==> config.mk <==
export PLATFORM = ihp-sg13g2
export DESIGN_NAME = smul
export DESIGN_NICKNAME = d
export VERILOG_FILES = /design/src/rtl/smul.sv
export SDC_FILE = /design/constraint.sdc
export NUM_CORES = 1
export LEC_CHECK = 0
export BUFFER_PORTS_ARGS = -buffer_cell sg13g2_buf_2
export CORE_MARGIN = 20
export CORE_UTILIZATION = 45
export CTS_CLUSTER_SIZE = 5
export DETAILED_ROUTE_END_ITERATION = 10
export PLACE_DENSITY = 0.68
export SLEW_MARGIN = 20
export SYNTH_ARGS = -nofsm -noshare
export SYNTH_HDL_FRONTEND = slang
export SYNTH_SLANG_ARGS = --single-unit
==> constraint.sdc <==
create_clock -name clk -period 13.44 [get_ports clk]
set_clock_uncertainty 0.2 [all_clocks]
set_input_delay 1.344 -clock clk [delete_from_list [all_inputs] [get_ports clk]]
set_output_delay 1.344 -clock clk [all_outputs]
set_load 0.01 [all_outputs]
==> src/rtl/smul.sv <==
// Purpose : binary16 (IEEE-754 half) scalar-vector multiply element, truncating, with overflow flag.
// Latency : 1 cycle; start at edge N -> product/V/done valid after edge N. Fully pipelined.
// Backpr. : none; a new operand pair is accepted on every edge with start=1, no busy state.
//
// Ports:
//   clk      rising-edge clock
//   rst_n    asynchronous active-low reset (clears product, V, done)
//   start    operand-valid strobe, A/B sampled on the same edge
//   A, B     binary16 operands (A = vector element, B = scalar)
//   product  registered binary16 result, holds when start=0
//   V        registered overflow flag (infinity result), holds with product
//   done     registered result-valid flag, follows start by one cycle
module smul (
    input  logic        clk,
    input  logic        rst_n,
    input  logic        start,
    input  logic [15:0] A,
    input  logic [15:0] B,
    output logic [15:0] product,
    output logic        V,
    output logic        done
);

    // Operand fields
    logic        sign;
    logic [4:0]  ea_f, eb_f;
    logic [9:0]  fa, fb;
    logic        a_special, b_special;
    logic        a_zero, b_zero;

    // Significands and effective exponents (subnormals use exponent 1, hidden bit 0)
    logic [10:0] ma, mb;
    logic [4:0]  ea_eff, eb_eff;

    // Raw product, leading-one position and normalised exponent
    logic [21:0] raw;
    logic [4:0]  lead;
    logic signed [7:0] exp_n;

    // Normalised significand (hidden bit at [10]) and subnormal shift result
    logic [10:0] mnorm;
    logic [7:0]  sub_sh;
    logic [9:0]  sub_frac;

    // Next-state values for the output registers
    logic [15:0] res;
    logic        ovf;

    always_comb begin
        sign      = A[15] ^ B[15];
        ea_f      = A[14:10];
        eb_f      = B[14:10];
        fa        = A[9:0];
        fb        = B[9:0];
        a_special = &ea_f;
        b_special = &eb_f;
        a_zero    = (ea_f == 5'd0) && (fa == 10'd0);
        b_zero    = (eb_f == 5'd0) && (fb == 10'd0);

        ma     = {|ea_f, fa};
        mb     = {|eb_f, fb};
        ea_eff = (ea_f == 5'd0) ? 5'd1 : ea_f;
        eb_eff = (eb_f == 5'd0) ? 5'd1 : eb_f;
    end

    always_comb begin
        raw = {11'd0, ma} * {11'd0, mb};
    end

    // Highest set bit of the raw product; later iterations overwrite earlier ones.
    always_comb begin
        lead = 5'd0;
        for (int i = 0; i < 22; i++) begin
            if (raw[i]) begin
                lead = 5'(i);
            end
        end
    end

    // With 1.0*1.0 the leading one sits at bit 20 and the exponent is eA+eB-15;
    // every bit the leading one moves away from 20 shifts the exponent by one.
    always_comb begin
        exp_n = $signed({3'd0, ea_eff}) + $signed({3'd0, eb_eff})
              + $signed({3'd0, lead}) - 8'sd35;
    end

    // Bring the leading one to bit 10; a right shift truncates the discarded bits.
    always_comb begin
        if (lead >= 5'd10) begin
            mnorm = 11'(raw >> (lead - 5'd10));
        end else begin
            mnorm = 11'(raw << (5'd10 - lead));
        end
    end

    // Gradual underflow: an exponent of e<=0 is expressed with exponent field 0
    // by shifting the significand right by (1-e); bits shifted out are dropped.
    always_comb begin
        sub_sh   = 8'd1 - exp_n;
        sub_frac = 10'(mnorm >> sub_sh);
    end

    // Result selection. Infinity/NaN operands win over zero operands.
    always_comb begin
        res = {sign, 15'h0000};
        ovf = 1'b0;
        if (a_special || b_special) begin
            res = {sign, 15'h7C00};
            ovf = 1'b1;
        end else if (a_zero || b_zero) begin
            res = {sign, 15'h0000};
        end else if (exp_n >= 8'sd31) begin
            res = {sign, 15'h7C00};
            ovf = 1'b1;
        end else if (exp_n <= 8'sd0) begin
            res = {sign, 5'd0, sub_frac};
        end else begin
            res = {sign, exp_n[4:0], mnorm[9:0]};
        end
    end

    always_ff @(posedge clk or negedge rst_n) begin
        if (!rst_n) begin
            product <= 16'h0000;
            V       <= 1'b0;
            done    <= 1'b0;
        end else begin
            done <= start;
            if (start) begin
                product <= res;
                V       <= ovf;
            end
        end
    end

endmodule

== After elaboration in Yosys (flattened, before gate mapping) ==
Index checks and enable logic that the tools add are counted.
Word-level totals
  word-level logic and storage cells: 60
  flip-flop bits (word level): 18
  memory bits (writable): 0
  bits in latches: 0
  bits of input ports: 35
  bits in read-only memories: 0
  output and inout port bits: 18
  memories: 0
Operators by class
  muxes and demuxes: 31
  shift-type cells: 3
  multiply operators: 1
  divide/modulo/power cells: 0
  reduce and logical (&&, ||, !) cells: 12
  order comparisons: 3
  bitwise gates (word level): 1
  $add $sub $neg: 6
  equal/unequal tests: 0
Operators with widths (count)
  $mux 5: 22
  $mux 15: 4
  $mul 11x11->22: 1
  $shl 22x5->11: 1
  $shr 22x5->11: 1
  $logic_not 10->1: 2
  $mux 11: 1
  $shr 11x8->10: 1
  $logic_not 5->1: 2
  $reduce_and 5->1: 2
  $reduce_or 5->1: 2
  $ge 8x6->1 const B: 1
  $le 8x1->1 const B: 1
  $sub 1x8->8 const A: 1
  $sub 7x6->8 const B: 1
  $add 6x5->7: 1
  $add 5x5->6: 1
  $ge 5x4->1 const B: 1
  $sub 4x5->5 const A: 1
  $sub 5x4->5 const B: 1
  $mux 1: 4
  $logic_and 1x1->1: 2
  $logic_or 1x1->1: 2
  $xor 1x1->1: 1

== Logic depth before layout (Yosys ltp) ==
Gate-level depths: netlist (run 1).
  word-level depth: 31
  depth in mapped cells: 44
  mapped depth without buffers: 29

== Least setup slack after synthesis (run 1) ==
OpenSTA, ideal clock, no wires.
  path kind: in2reg
  from: in B[10]
  to: reg product[3]
  required time: 13.111 ns
  path slack: 7.154 ns
  stages: 40
  data arrival time: 5.957 ns
  setup time: 0.129 ns
  path buffers: 11
  path through: buf_4 or3_1 buf_4 o21ai_1 a21o_1 buf_2 xor2_1 xor2_1 o21ai_1 xor2_1 xor2_1 buf_2 xnor2_1 xor2_1 buf_2 and3_1 o21ai_1 buf_2 (+4 left out) buf_8 o21ai_1 a221oi_1 o21ai_1 xnor2_1 nand2b_2 buf_8 o21ai_1 a221oi_1 buf_4 inv_8 a221oi_1 buf_8 nand2_2 nor3_2 nand3_1 buf_4 o21ai_1
Between the ends
  word-level cells in the longest chain between the ends: 22
  elaborated cells on any way between the ends: 37
  classes of those cells: add/sub (6); mul (1); order compare (3); shift (3); mux (18); reduce/logical (6)
RTL lines
  start, declared: RTL line 18  | input logic [15:0] B,
  $reduce_or 5->1: RTL line 61  | mb = {|eb_f, fb};
  $mul 11x11->22: RTL line 67  | raw = {11'd0, ma} * {11'd0, mb};
  $mux 5 (12 in series): RTL line 74  | if (raw[i]) begin
  $add 6x5->7, or another cell as far along: RTL line 84  | + $signed({3'd0, lead}) - 8'sd35;
  $sub 7x6->8, or another cell as far along: RTL line 84
  $sub 1x8->8 or $mux 11 (tied branches): RTL line 99, 89
  $shr 11x8->10: RTL line 100  | sub_frac = 10'(mnorm >> sub_sh);
  $mux 15: RTL line 115  | end else if (exp_n <= 8'sd0) begin
  $mux 15: RTL line 112  | end else if (exp_n >= 8'sd31) begin
  $mux 15: RTL line 110  | end else if (a_zero || b_zero) begin
  $mux 15 *: RTL line 107  | if (a_special || b_special) begin
  end signal, assigned: RTL line 130  | product <= res;
  end, declared: RTL line 19  | output logic [15:0] product,
Every way passes the cells marked *; elsewhere a longest branch is shown, timed or not.
A chain may end at the register's enable or synchronous reset.

== Worst setup path in the final report (run 1) ==
  from: in A[0]
  to: reg product[8]
Between the ends
  word-level cells in the longest chain between the ends: 30
  elaborated cells on any way between the ends: 41
  classes of those cells: add/sub (5); mul (1); order compare (3); shift (3); mux (26); reduce/logical (3)
RTL lines
  start, declared: RTL line 17  | input logic [15:0] A,
  $mul 11x11->22: RTL line 67
  $mux 1: RTL line 74
  $mux 5 (20 in series): RTL line 74
  $add 6x5->7, or another cell as far along: RTL line 84
  $sub 7x6->8, or another cell as far along: RTL line 84
  $sub 1x8->8 or $mux 11 (tied branches): RTL line 99, 89
  $shr 11x8->10: RTL line 100
  $mux 15: RTL line 115
  $mux 15: RTL line 112
  $mux 15 *: RTL line 110
  $mux 15 *: RTL line 107
Marks and branches as above.

==> flow_results.org, run 1 <==
** GRT
- Metal2 is the most crowded layer.
- Global routing finished with a remaining overflow of 0.
- Entering global routing, the biggest net connects 9 pins.
- Global routing usage on Metal2 :: 21.9%
- Global routing consumed, on the Metal3 layer, between 10% and 20% of the routing resources.
- GRT Metal4 Usage :: 0.261%
- For this run, the total global-route usage over all layers was measured as ~8.7%.
- Via count of the first global-routing pass :: ~12000
- The first global-routing pass estimated roughly 71000 um of wire.
- Initial antenna violation count :: 0

** CTS
- Max clock buf depth :: 2
- Clock Sink Count :: 18
- Quantity of gates resized following cts :: 0
- The later pin in the worst-skew pair is clocked with a latency of 0.14 ns.
- Post-CTS timing repair inserted 0 buffers for setup.
- Post-CTS Hold Fix Bufs :: 0
- CTS tree :: built
- Buffers inserted during clock tree synthesis total 5.
- In this run the number of H-tree levels came out at 2.
- The tree is rooted in a buf_8.
- After clock tree synthesis, the clock-pin slew on the worst setup and hold paths is 0.03 ns.

** Synth
- Mapped Cells :: 1862
- Share of the yosys chip area belonging to registers :: between 4 and 5%
- Share of Yosys cell area claimed by the top area cell type :: between 10 and 15%
- When the netlist entered floorplanning its net count stood at approximately 1900.
- Top area cells in the synthesized netlist :: xnor2_1, nand2_1, o21ai_1, xor2_1, nor2_1
- Average instance area after synthesis :: approximately 11 um^2
- For this run, the leading register cell type out of synthesis is dfrbpq_1.
- Distinct cell type count after synthesis :: 45
- FF+latch count, synth :: 18
- Most area-hungry cell type in the Yosys netlist :: xnor2_1
- Number of warnings reported in the yosys synthesis log :: 1
- Netlist area before placement :: 20600 um^2

** Drt
- Routed length per placed instance :: 24.4 um
- Metal4 routed WL :: around 2300 um
- Across all layers, the routed design uses 12304 vias.
- After detailed routing, the wire length on Metal2 is approximately 22000 um.
- Residual antenna-violating net count after detailed routing :: 0
- DRC Markers :: 0
- Detailed routing placed a total of ~19000 um of wire on Metal3.
- Initial DRC Count :: roughly 800
- For this run, the detailed router's first-pass iteration total came to 5.
- Dividing the detail-routed via count by the number of cells gives between 6 and 7.
- After detailed routing, the total wire length is 43900 um.

** Timing
- Setup slack on the critical path of the routed design comes to 5.59 ns.
- Timing would allow up to 127 MHz.
- The number of max-fanout violations in the final report is 0.
- At the pin with the least slew margin, the transition time is 0.527 ns.
- Share of the clock period used by the worst path after layout :: around three fifths
- Number of max-slew violations in the final report :: 0
- After routing, the total negative slack on setup checks comes to 0 ns.
- Setup repair after global routing left no endpoint under its margin.
- Max-slew headroom at the worst pin :: 79.0%
- Setup violations remaining at the end of the flow were counted as 0.
- Fin crit period :: between 7 and 8 ns
- Final hold vios :: 0

** Critical path
- STA puts the critical path data required time at 13.24 ns.
- STA classifies the critical path startpoint as a primary input.
- For this run, the slowest stage of the critical path takes roughly 0.47 ns.
- The cell that appears most often on the critical path is o21ai_1.
- STA classifies the critical path endpoint as a register.
- Among all stages on the critical path, the largest delay is contributed by a221oi_1.
- Type of the worst setup path :: in2reg
- Highest net fanout along the worst path :: 8
- Arr. time, crit path :: ~7.7 ns

** Cells and area
- Synth-to-layout area growth :: -7.58%
- The number of antenna diodes in the final layout is 0.
- Fraction of final layout cells sized beyond drive strength 1 :: under 10%
- The library cell used most frequently in the layout, excluding fill and tap cells, is nand2_1.
- The multi-input combinational cells in the finished layout cover a total of 16400 um^2.
- FF+latch area :: between 800 and 900 um^2
- Number of nets in the finished design :: ~1800
- Fill cells in the final layout number around 3000.
- Leading cell types in the layout, fill and taps excluded :: nand2_1, o21ai_1, xnor2_1, nor2_1, a21oi_1

** Place
- Number of buffers added on ports :: between 50 and 60
- At the end of routability-driven placement, the weighted congestion stood at slightly below 0.5.
- Worst setup slack before clock tree synthesis :: between 5 and 6 ns
- Summed over all nets, the half-perimeter wirelength after detailed placement is between 30000 and 40000 um.

** Die
- Tap insertion was completed with 0 tapcells.
- The die is around 250 um wide.
- The die is approximately 250 um tall.
- Core region area :: around 44000 um^2
- Std-Cell Rows :: 55
- The die covers roughly 64000 um^2.
- Pin placement for this block handled 53 I/O pins.
- Once the floorplan was initialized, standard cells occupied a little under half of the core.

** Outcome
- The run finished with clean final reports.

** Flow run
- The tool flagged a number of max-cap violations equal to 0.

** Worst hold path
- Hold WC Path Type :: reg2reg
cell usage after synthesis, types with 51 or more instances:
library cell	number
inv_1	59
xor2_1	80
xnor2_1	157
a221oi_1	51
o21ai_1	189
nand3_1	63
a21o_1	51
a22oi_1	53
buf_1	96
nand2_1	250
and2_1	70
a21oi_1	104
nor2_1	134
area by class of cell:
cell class	instances	share of cell area, %
Sequential cell	18	4.64
Multi-Input combinational cell	1558	86.4
Inverter	65	1.99
Timing Repair Buffer	151	6.26
Clock buffer	5	0.620
Clock inverter	2	0.0572
worst max-delay path: cells and delay by family:
kind | cells | cell delay, ns
AO/OA/AOI/OAI | 16 | 3.16
XOR/XNOR | 3 | 0.68
buffers and inverters | 5 | 0.64
AND/OR/NAND/NOR | 9 | 1.80
state kept, by name, indices dropped and copies added, names as in the netlist:
name and count:
V 1, done 1, product 16
logic make-up after synthesis:
| logic type | Yosys count | synth area share (%) |
|---|---|---|
| mux | 56 | 5.28 |
| buf+inv | 286 | 15.8 |
| simple gates | 807 | 34.7 |
| compound gates | 458 | 23.2 |
| flops | 18 | 4.29 |
| xor+xnor | 237 | 16.7 |
metal layers:
layer / vias up / share of wire [%]
Metal5: - / 0.073
Metal1: 6209 / -
Metal3: 396 / 44
Metal4: 3 / 5.3
Metal2: 5696 / 50
per-stage QoR:
step                      util, %  hold slack, ns  std cells  cell area, um^2
after floorplan                 -          0.0916       1862            20600
after global placement       42.5          0.0832       1792            18900
after detailed placement     42.5          0.0847       1792            18900
after CTS                    42.8          0.0919       1799            19000
after global routing         42.8           0.107       1799            19000
final                        42.8          0.0863       1799            19000
worst paths after layout:
path | start | to | slack, ns | cells past startpoint
setup / recovery | A[0] | product[8] | 5.59 | 33
hold / removal | product[9] | product[9] | 0.09 | 2
setup reg to reg | product[1] | product[1] | 12.66 | 3
hold reg to reg | product[9] | product[9] | 0.09 | 2
max in group asynchronous | rst_n | product[2] | 11.56 | 2
min in group asynchronous | rst_n | product[15] | 1.19 | 1
Power of run 1 is left out: the tool's default activity adds up to more than one toggle a clock period on the data nets, which glitch-free logic cannot reach.
==> run 2: changes to the inputs <==
--- a/config.mk
+++ b/config.mk
@@ -5,12 +5,13 @@
 export SDC_FILE = /design/constraint.sdc
 export NUM_CORES = 1
 export LEC_CHECK = 0
+export ABC_AREA = 1
 export BUFFER_PORTS_ARGS = -buffer_cell sg13g2_buf_2
 export CORE_MARGIN = 20
 export CORE_UTILIZATION = 45
 export CTS_CLUSTER_SIZE = 5
 export DETAILED_ROUTE_END_ITERATION = 10
-export PLACE_DENSITY = 0.68
+export PLACE_DENSITY = 0.71
 export SLEW_MARGIN = 20
 export SYNTH_ARGS = -nofsm -noshare
 export SYNTH_HDL_FRONTEND = slang
==> constraint.sdc (replaced) <==
create_clock -name clk -period 7.1 [get_ports clk]
set_clock_uncertainty 0.2 [all_clocks]
set_input_delay 0.71 -clock clk [delete_from_list [all_inputs] [get_ports clk]]
set_output_delay 0.71 -clock clk [all_outputs]
set_load 0.01 [all_outputs]
==> run 2 against run 1 <==
Against the previous run: sequential share of layout area is 1.4 points higher; synthesized area is 31% lower; routed wire length is 38% lower; synthesized cell count is 20% lower; critical path type unchanged; highest routed layer unchanged.
==> flow_results.org, run 2 <==
** Outcome
- Result of the run: finished clean (unchanged).

** CTS
- The CTS clock-pin slew for the worst setup and hold paths is 0.02 ns (was 0.03 ns).
- CTS buffer count :: 5 (unchanged)
- Post-CTS setup-driven buffer insertion count :: 0 (unchanged)
- CTS tree :: built (unchanged)
- The sink count of the clock tree came to 18 (unchanged).
- Clock latency on the worst-skew pair :: 0.14 ns (about the same)
- Clock root cell :: buf_8 (unchanged)
- Quantity of gates resized following cts :: 0 (unchanged)
- The number of H-tree levels was 2 (unchanged).
- Post-CTS Hold Fix Bufs :: 0 (unchanged)
- Max clock buf depth :: 2 (unchanged)

** Synth
- The top cell type's share of synthesized area came to 20.7% (was 11.1%).
- The largest family of logic cells by synthesized area is simple AND/OR/NAND/NOR gates (unchanged).
- Synth cell count leaders: nand2_1, inv_1, nand3_1 (was nand2_1, o21ai_1, xnor2_1).
- The number of warnings issued by yosys was 1 (unchanged).
- Mapped Cells :: 1494 (was 1862)
- Top area cells in the synthesized netlist: nand2_1, xnor2_1, nand3_1, xor2_1, inv_1 (was xnor2_1, nand2_1, o21ai_1, xor2_1, nor2_1).
- The cell with the most instances after synthesis was nand2_1 (unchanged).
- The fraction of the mapped netlist area in simple logic gates came to 49.1% (was 34.7%).
- The count of state elements after synthesis was 18 (unchanged).
- Net count after synthesis :: 1529 (was 1897)
- Share of the yosys chip area belonging to registers :: 6.22% (was 4.29%)
- Dominant register cell in the synthesized netlist :: dfrbpq_1 (unchanged)
- Mux cell area share after synthesis :: 0.640% (was 5.28%)
- The share of the synthesized area in compound gates (AO/OA/AOI/OAI) came to 13.8% (was 23.2%).
- Distinct cell type count after synthesis :: 36 (was 45)
- The post-synth design cell area is 14200 um^2 (was 20600 um^2).
- The top cell type by total area after synthesis is nand2_1 (was xnor2_1).
- XOR/XNOR share of the synthesized area :: 19.2% (was 16.7%)
- The mean area per synthesized cell was 9.49 um^2 (was 11.1 um^2).

** Cells and area
- Largest reg by FF count :: product (unchanged)
- The relative area change from synthesis to final layout is 3.07% (was -7.58%).
- The commonest non-fill, non-tap cell in the layout was nand2_1 (unchanged).
- The proportion of layout cells with a drive suffix above 1 is 7.83% (was 6.11%).
- The filler cell count came to 2037 (was 3014).
- Number of antenna repair diodes :: 0 (unchanged)
- Number of nets in the finished design :: 1594 (was 1834)
- Registers with the most flip-flops: product: 16 flops, V: 1 flops, done: 1 flops (unchanged).
- The flip-flop count of the largest register, all copies and words added came to 16 (unchanged).
- Total non-filler cell area in the finished layout :: 14600 um^2 (was 19000 um^2)
- The sequential cell area in the final layout is 882 um^2 (unchanged).
- Leading cell types in the layout, fill and taps excluded: nand2_1, inv_1, nand3_1, xnor2_1, nor2_1 (was nand2_1, o21ai_1, xnor2_1, nor2_1, a21oi_1).
- The total area of multi-input combinational cells is 11700 um^2 (was 16400 um^2).

** Die
- The height of the die was 218 um (was 254 um).
- The total die area is 47300 um^2 (was 64400 um^2).
- Num tapcells :: 0 (unchanged)
- The core region area was 30800 um^2 (was 44400 um^2).
- The number of top-level pins is 53 (unchanged).
- The number of placement rows was 46 (was 55).
- X dimension of the die :: 218 um (was 254 um)
- Starting utilization of the core area :: 46.0% (was 46.3%)

** Drt
- Detailed-router iteration count before antenna repair :: 5 (unchanged)
- Via-per-instance ratio :: 5.73 (was 6.84)
- The DRC violations left is 0 (unchanged).
- The via count is 8929 (was 12304).
- The initial DRC count is 392 (was 807).
- The per-cell routed wire length came to 17.5 um (was 24.4 um).
- The number of nets still failing antenna checks after routing was 0 (unchanged).
- The detailed-routed wire length on Metal3 was 11300 um (was 19400 um).
- Metal4 routed WL :: 1170 um (was 2310 um)
- Wire length on Metal2 :: 14800 um (was 22100 um)
- Detailed-route wire length :: 27300 um (was 43900 um)

** Place
- Routability-driven placement congestion ratio :: 0.500 (was 0.492)
- Number of buffers added on ports :: 52 (unchanged)
- Dpl hpwl :: 24000 um (was 37100 um)
- The total placed instance area is 14500 um^2 (was 18900 um^2).

** Worst hold path
- Hold WC Path Type :: reg2reg (unchanged)
- The worst hold path cell count was 2 (unchanged).

** Critical path
- Endpoint required time on the critical path :: 6.91 ns (was 13.24 ns)
- Worst-case reg-to-reg path depth :: 2 (was 3)
- The kind of start point of the critical path is a primary input (unchanged).
- The cell occurring most often along the worst timing path is nand2_1 (was o21ai_1).
- Highest net fanout along the worst path :: 8 (unchanged)
- The stage delay of the slowest cell on the critical path is 0.21 ns (was 0.47 ns).
- Nature of the critical path endpoint :: register (unchanged)
- Arr. time, crit path :: 5.73 ns (was 7.66 ns)
- Cell type of the slowest stage on the worst timing path :: o21ai_1 (was a221oi_1)
- Type of the worst setup path :: in2reg (unchanged)

** Timing
- The number of hold violations in the final report came to 0 (unchanged).
- Derived from the worst setup path, the maximum achievable clock frequency is between 150 and 200 MHz.
- After layout, the minimum clock period comes to 5.92 ns.
- Aggregate negative setup slack :: 0 ns (unchanged)
- Unrepaired setup endpoints after global routing: no (unchanged).
- The final critical path takes up 83.4% of the cycle.
- The transition time at the pin with the least slew margin was 0.367 ns (was 0.527 ns).
- Max-slew headroom at the worst pin :: 85.4% (was 79.0%)
- The total of endpoints with negative setup slack in the final report came to 0 (unchanged).
- Number of max-slew violations in the final report :: 0 (unchanged)
- Pins over their fanout limit :: 0 (unchanged)

** GRT
- Wire length of the first global-routing pass :: 46100 um (was 70700 um)
- The initial antenna violation count came to 0 (unchanged).
- The via count of the first global-routing pass is 8595 (was 11636).
- The pin count of the biggest net entering global routing came to 9 (unchanged).
- The total routing resource utilization after global routing came to 7.56% (was 8.70%).
- The residual overflow from global routing is 0 (unchanged).

** Flow run
- The number of max-capacitance violations reported came to 0 (unchanged).
## run 2: changes by cell type in the layout (fill, tap and decap cells not counted), sizes merged, moves of 50 or more
| cell | previous run | this run |
|---|---|---|
| nand2 | 259 | 439 |
| inv | 67 | 190 |
| o21ai | 189 | 90 |
| nand3 | 63 | 148 |
| buf | 156 | 105 |
| a221oi | 51 | 1 |
## run 2: kinds of logic (layout without fill, tap and decap cells)
family,count (synthesis),in the layout
simple gates,848,848
mux,5,5
flops,18,18
buf+inv,230,295
compound gates,205,205
xor+xnor,188,188
## run 2: path summary, 6_finish.rpt
path                                 start    endpoint  slack, ns
worst max-delay path                  B[3]  product[5]       1.18
worst min-delay path            product[6]  product[6]       0.09
worst max register to register  product[2]  product[2]       6.47
worst min register to register  product[6]  product[6]       0.09
max in group asynchronous            rst_n           V       5.60
min in group asynchronous            rst_n  product[4]       0.59
## run 2: final cells by class
type | instances | area share (%)
Multi-Input combinational cell | 1246 | 80.3
Sequential cell | 18 | 6.03
Inverter | 188 | 7.15
Clock buffer | 5 | 0.807
Clock inverter | 2 | 0.0745
Timing Repair Buffer | 100 | 5.61
## run 2: per-stage QoR
stage	hold slack, ns	cells	worst slack (ns)	util, %
5_1_grt	0.0987	1559	0.465	47.5
6_report	0.0868	1559	1.18	47.5
2_1_floorplan	0.0939	1494	2.18	-
4_1_cts	0.0909	1559	1.23	47.5
3_3_place_gp	0.0799	1552	1.22	47.0
3_5_place_dp	0.0822	1552	1.10	47.0
## run 2: worst max-delay path: cells and delay by family
family,cells,cell delay [ns]
AND/OR/NAND/NOR,29,2.31
buffers and inverters,7,1.00
XOR/XNOR,7,0.97
AO/OA/AOI/OAI,8,0.75
## run 2: per-layer routing
layer / part of all wire [%] / track usage [%]
Metal5: 0.059 / 0
Metal3: 41 / 11.7
Metal2: 54 / 19.3
Metal4: 4.3 / 0.0557
Power of run 2 is left out for the same reason.
==> run 3: changes to the inputs <==
--- a/config.mk
+++ b/config.mk
@@ -11,7 +11,7 @@
 export CORE_UTILIZATION = 45
 export CTS_CLUSTER_SIZE = 5
 export DETAILED_ROUTE_END_ITERATION = 10
-export PLACE_DENSITY = 0.71
+export PLACE_DENSITY = 0.69
 export SLEW_MARGIN = 20
 export SYNTH_ARGS = -nofsm -noshare
 export SYNTH_HDL_FRONTEND = slang
==> constraint.sdc (replaced) <==
create_clock -name clk -period 5.5 [get_ports clk]
set_clock_uncertainty 0.2 [all_clocks]
set_input_delay 0.55 -clock clk [delete_from_list [all_inputs] [get_ports clk]]
set_output_delay 0.55 -clock clk [all_outputs]
set_load 0.01 [all_outputs]
==> run 3 against run 2 <==
Against the previous run: critical path type unchanged; register-to-register slack got worse by 1.6 ns; hold slack improved by 0.0035 ns; flip-flop and latch count unchanged; critical path depth decreased by 7; die area unchanged; non-clock buffer count increased by 141; worst setup slack got worse by 1.0 ns; core utilization increased by 5.5 points; clock-buffer cell count unchanged; first-iteration DRC count increased by 39%; sequential share of layout area decreased by 0.63 points.
==> flow_results.org, run 3 (synthesis gave the netlist of run 2 again) <==
** Outcome
- Result of the run :: finished clean (unchanged)

** Cells and area
- Most frequent standard cell in the layout excluding fill and tap cells :: nand2_1 (unchanged)
- Max FFs per register :: 16 (unchanged)
- The proportion of layout cells with a drive suffix above 1 was 13.8% (was 7.83%).
- Leading cell types in the layout, fill and taps excluded :: nand2_1, inv_1, buf_1, nand3_1, xnor2_1 (was nand2_1, inv_1, nand3_1, xnor2_1, nor2_1)
- The number of nets in the finished design was 1735 (was 1594).
- Number of antenna repair diodes :: 0 (unchanged)
- Synth-to-layout area growth :: 15.0% (was 3.07%)
- Number of standard cells in the final layout excluding fillers :: 1700 (was 1559)
- Registers with the most flip-flops :: product: 16 flops, V: 1 flops, done: 1 flops (unchanged)
- The register with the highest flop count was product (unchanged).

** Critical path
- Stages on the worst setup path :: 44 (was 51)
- Highest net fanout along the worst path :: 8 (unchanged)
- The kind of critical path is in2reg (unchanged).
- Most prevalent standard cell on the critical path :: nand2_2 (was nand2_1)
- Endpoint required time on the critical path :: 5.31 ns (was 6.91 ns)
- Arr. time, crit path :: 5.14 ns (was 5.73 ns)
- Worst setup SP type :: primary input (unchanged)
- Buf/Inv on CP :: 5 (was 7)
- Cell type of the slowest stage on the worst timing path :: xor2_1 (was o21ai_1)
- Family with the most delay on the worst path :: simple AND/OR/NAND/NOR gates (unchanged)
- The kind of end point of the critical path is a register (unchanged).
- The depth of the most critical reg-to-reg path is 2 (unchanged).
- The stage delay of the slowest cell on the critical path was 0.19 ns (was 0.21 ns).

** CTS
- The number of buffers created by CTS came to 5 (unchanged).
- The maximum number of buffers from clock root to sink is 2 (unchanged).
- The clock latency reported for the late side of the worst-skew pair is 0.14 ns (about the same).
- H-tree depth :: 2 (unchanged)
- CTS tree :: built (unchanged)
- The number of buffers inserted by hold repair at cts came to 0 (unchanged).
- The CTS clock-pin slew for the worst setup and hold paths came to 0.02 ns (about the same).
- Clock Sink Count :: 18 (unchanged)
- Clock root cell :: buf_8 (unchanged)

** Timing
- Number of max-slew violations in the final report :: 0 (unchanged)
- Pins over their fanout limit :: 0 (unchanged)
- The number of hold violations in the final report is 0 (unchanged).
- Share of the clock period used by the worst path after layout :: between 90% and 100%
- The final worst hold slack is 0.0903 ns (was 0.0868 ns).
- The transition time at the pin with the least slew margin is 0.326 ns (was 0.367 ns).
- Final setup violation count :: 0 (unchanged)
- Max Freq :: about 190 MHz
- Max-slew headroom at the worst pin :: 87.0% (was 85.4%)
- Unrepaired setup endpoints after global routing: yes (was no).
- The worst path needs around 5.3 ns of the cycle, external delays included.

** Die
- Starting utilization of the core area :: 46.0% (unchanged)
- Num tapcells :: 0 (unchanged)
- The number of placement rows is 46 (unchanged).
- The x dimension of the die came to 218 um (unchanged).
- Die area :: 47300 um^2 (unchanged)
- The height of the die came to 218 um (unchanged).
- I/O pin count :: 53 (unchanged)
- Core region area :: 30800 um^2 (unchanged)

** GRT
- Initial antenna violation count :: 0 (unchanged)
- The pin count of the biggest net entering global routing was 9 (unchanged).
- The via count of the first global-routing pass is 8647 (was 8595).
- All-layer global routing usage :: 7.75% (was 7.56%)
- The global-route wire length before repair was 47100 um (was 46100 um).
- Global-route congestion overflow total :: 0 (unchanged)

** Drt
- The via density per instance was 5.67 (was 5.73).
- The DRC violations left came to 0 (unchanged).
- Detailed-router iteration count before antenna repair :: 5 (unchanged)
- Wire length on Metal2 :: 16400 um (was 14800 um)
- Vias :: 9643 (was 8929)
- The number of nets still failing antenna checks after routing was 0 (unchanged).
- Routed length per placed instance :: 18.0 um (was 17.5 um)
- Total Metal3 wirelength after detailed routing :: 12500 um (was 11300 um)
- Detailed-route wire length :: 30600 um (was 27300 um)
- Initial DRC Count :: 544 (was 392)
- Metal4 routed WL :: 1670 um (was 1170 um)

** Flow run
- The number of max-capacitance violations reported is 0 (unchanged).

** Place
- Routability-driven placement congestion ratio :: 0.507 (was 0.500)
- The post-detailed-placement half-perimeter wirelength came to 24800 um (was 24000 um).
- Placed Instances :: 1574 (was 1552)
- The number of input and output port buffers inserted was 52 (unchanged).

** Worst hold path
- The worst min-delay path category is reg2reg (unchanged).
- The worst hold path cell count came to 2 (unchanged).
-- run 3: layout make-up --
class	count	area, um^2
Fill cell	1933	14500
Multi-Input combinational cell	1246	12100
Timing Repair Buffer	241	2190
Inverter	188	1050
Sequential cell	18	882
Clock buffer	5	118
Clock inverter	2	10.9
-- run 3: per-layer routing --
| metal | up-vias | GRT usage [%] |
|---|---|---|
| Metal5 | - | 0 |
| Metal4 | 2 | 0.158 |
| Metal3 | 295 | 12.3 |
| Metal2 | 4218 | 19.4 |
| Metal1 | 5128 | - |
-- run 3: tightest hold or removal path, delay by kind of cell (launching register included) --
kind            cells  cell delay (ns)
flops               1             0.17
compound gates      1             0.05
buf+inv             1             0.03
-- run 3: stage by stage --
step | util (%) | instance area [um^2] | TNS (ns) | setup slack, ns
2_1_floorplan | - | 14200 | 0 | 0.742
4_1_cts | 48.2 | 14800 | 0 | 0.0913
3_3_place_gp | 47.7 | 14700 | 0 | 0.0958
5_1_grt | 53.0 | 16300 | -2.65 | -0.310
6_report | 53.0 | 16300 | 0 | 0.162
3_5_place_dp | 47.7 | 14700 | -0.106 | -0.0402
-- run 3: worst paths after layout --
kind	start	end	slack, ns
setup / recovery	B[13]	product[2]	0.16
hold / removal	product[7]	product[7]	0.09
setup reg to reg	product[13]	product[13]	4.87
hold reg to reg	product[7]	product[7]	0.09
max in group asynchronous	rst_n	product[13]	4.15
min in group asynchronous	rst_n	product[8]	0.44
-- run 3: what timing repair did --
item / 4_1_cts / 5_1_grt
setup buffers: 0 / 122
resized for setup: 0 / 125
setup endpoints to repair: 0 / 14
Power of run 3 is left out for the same reason.
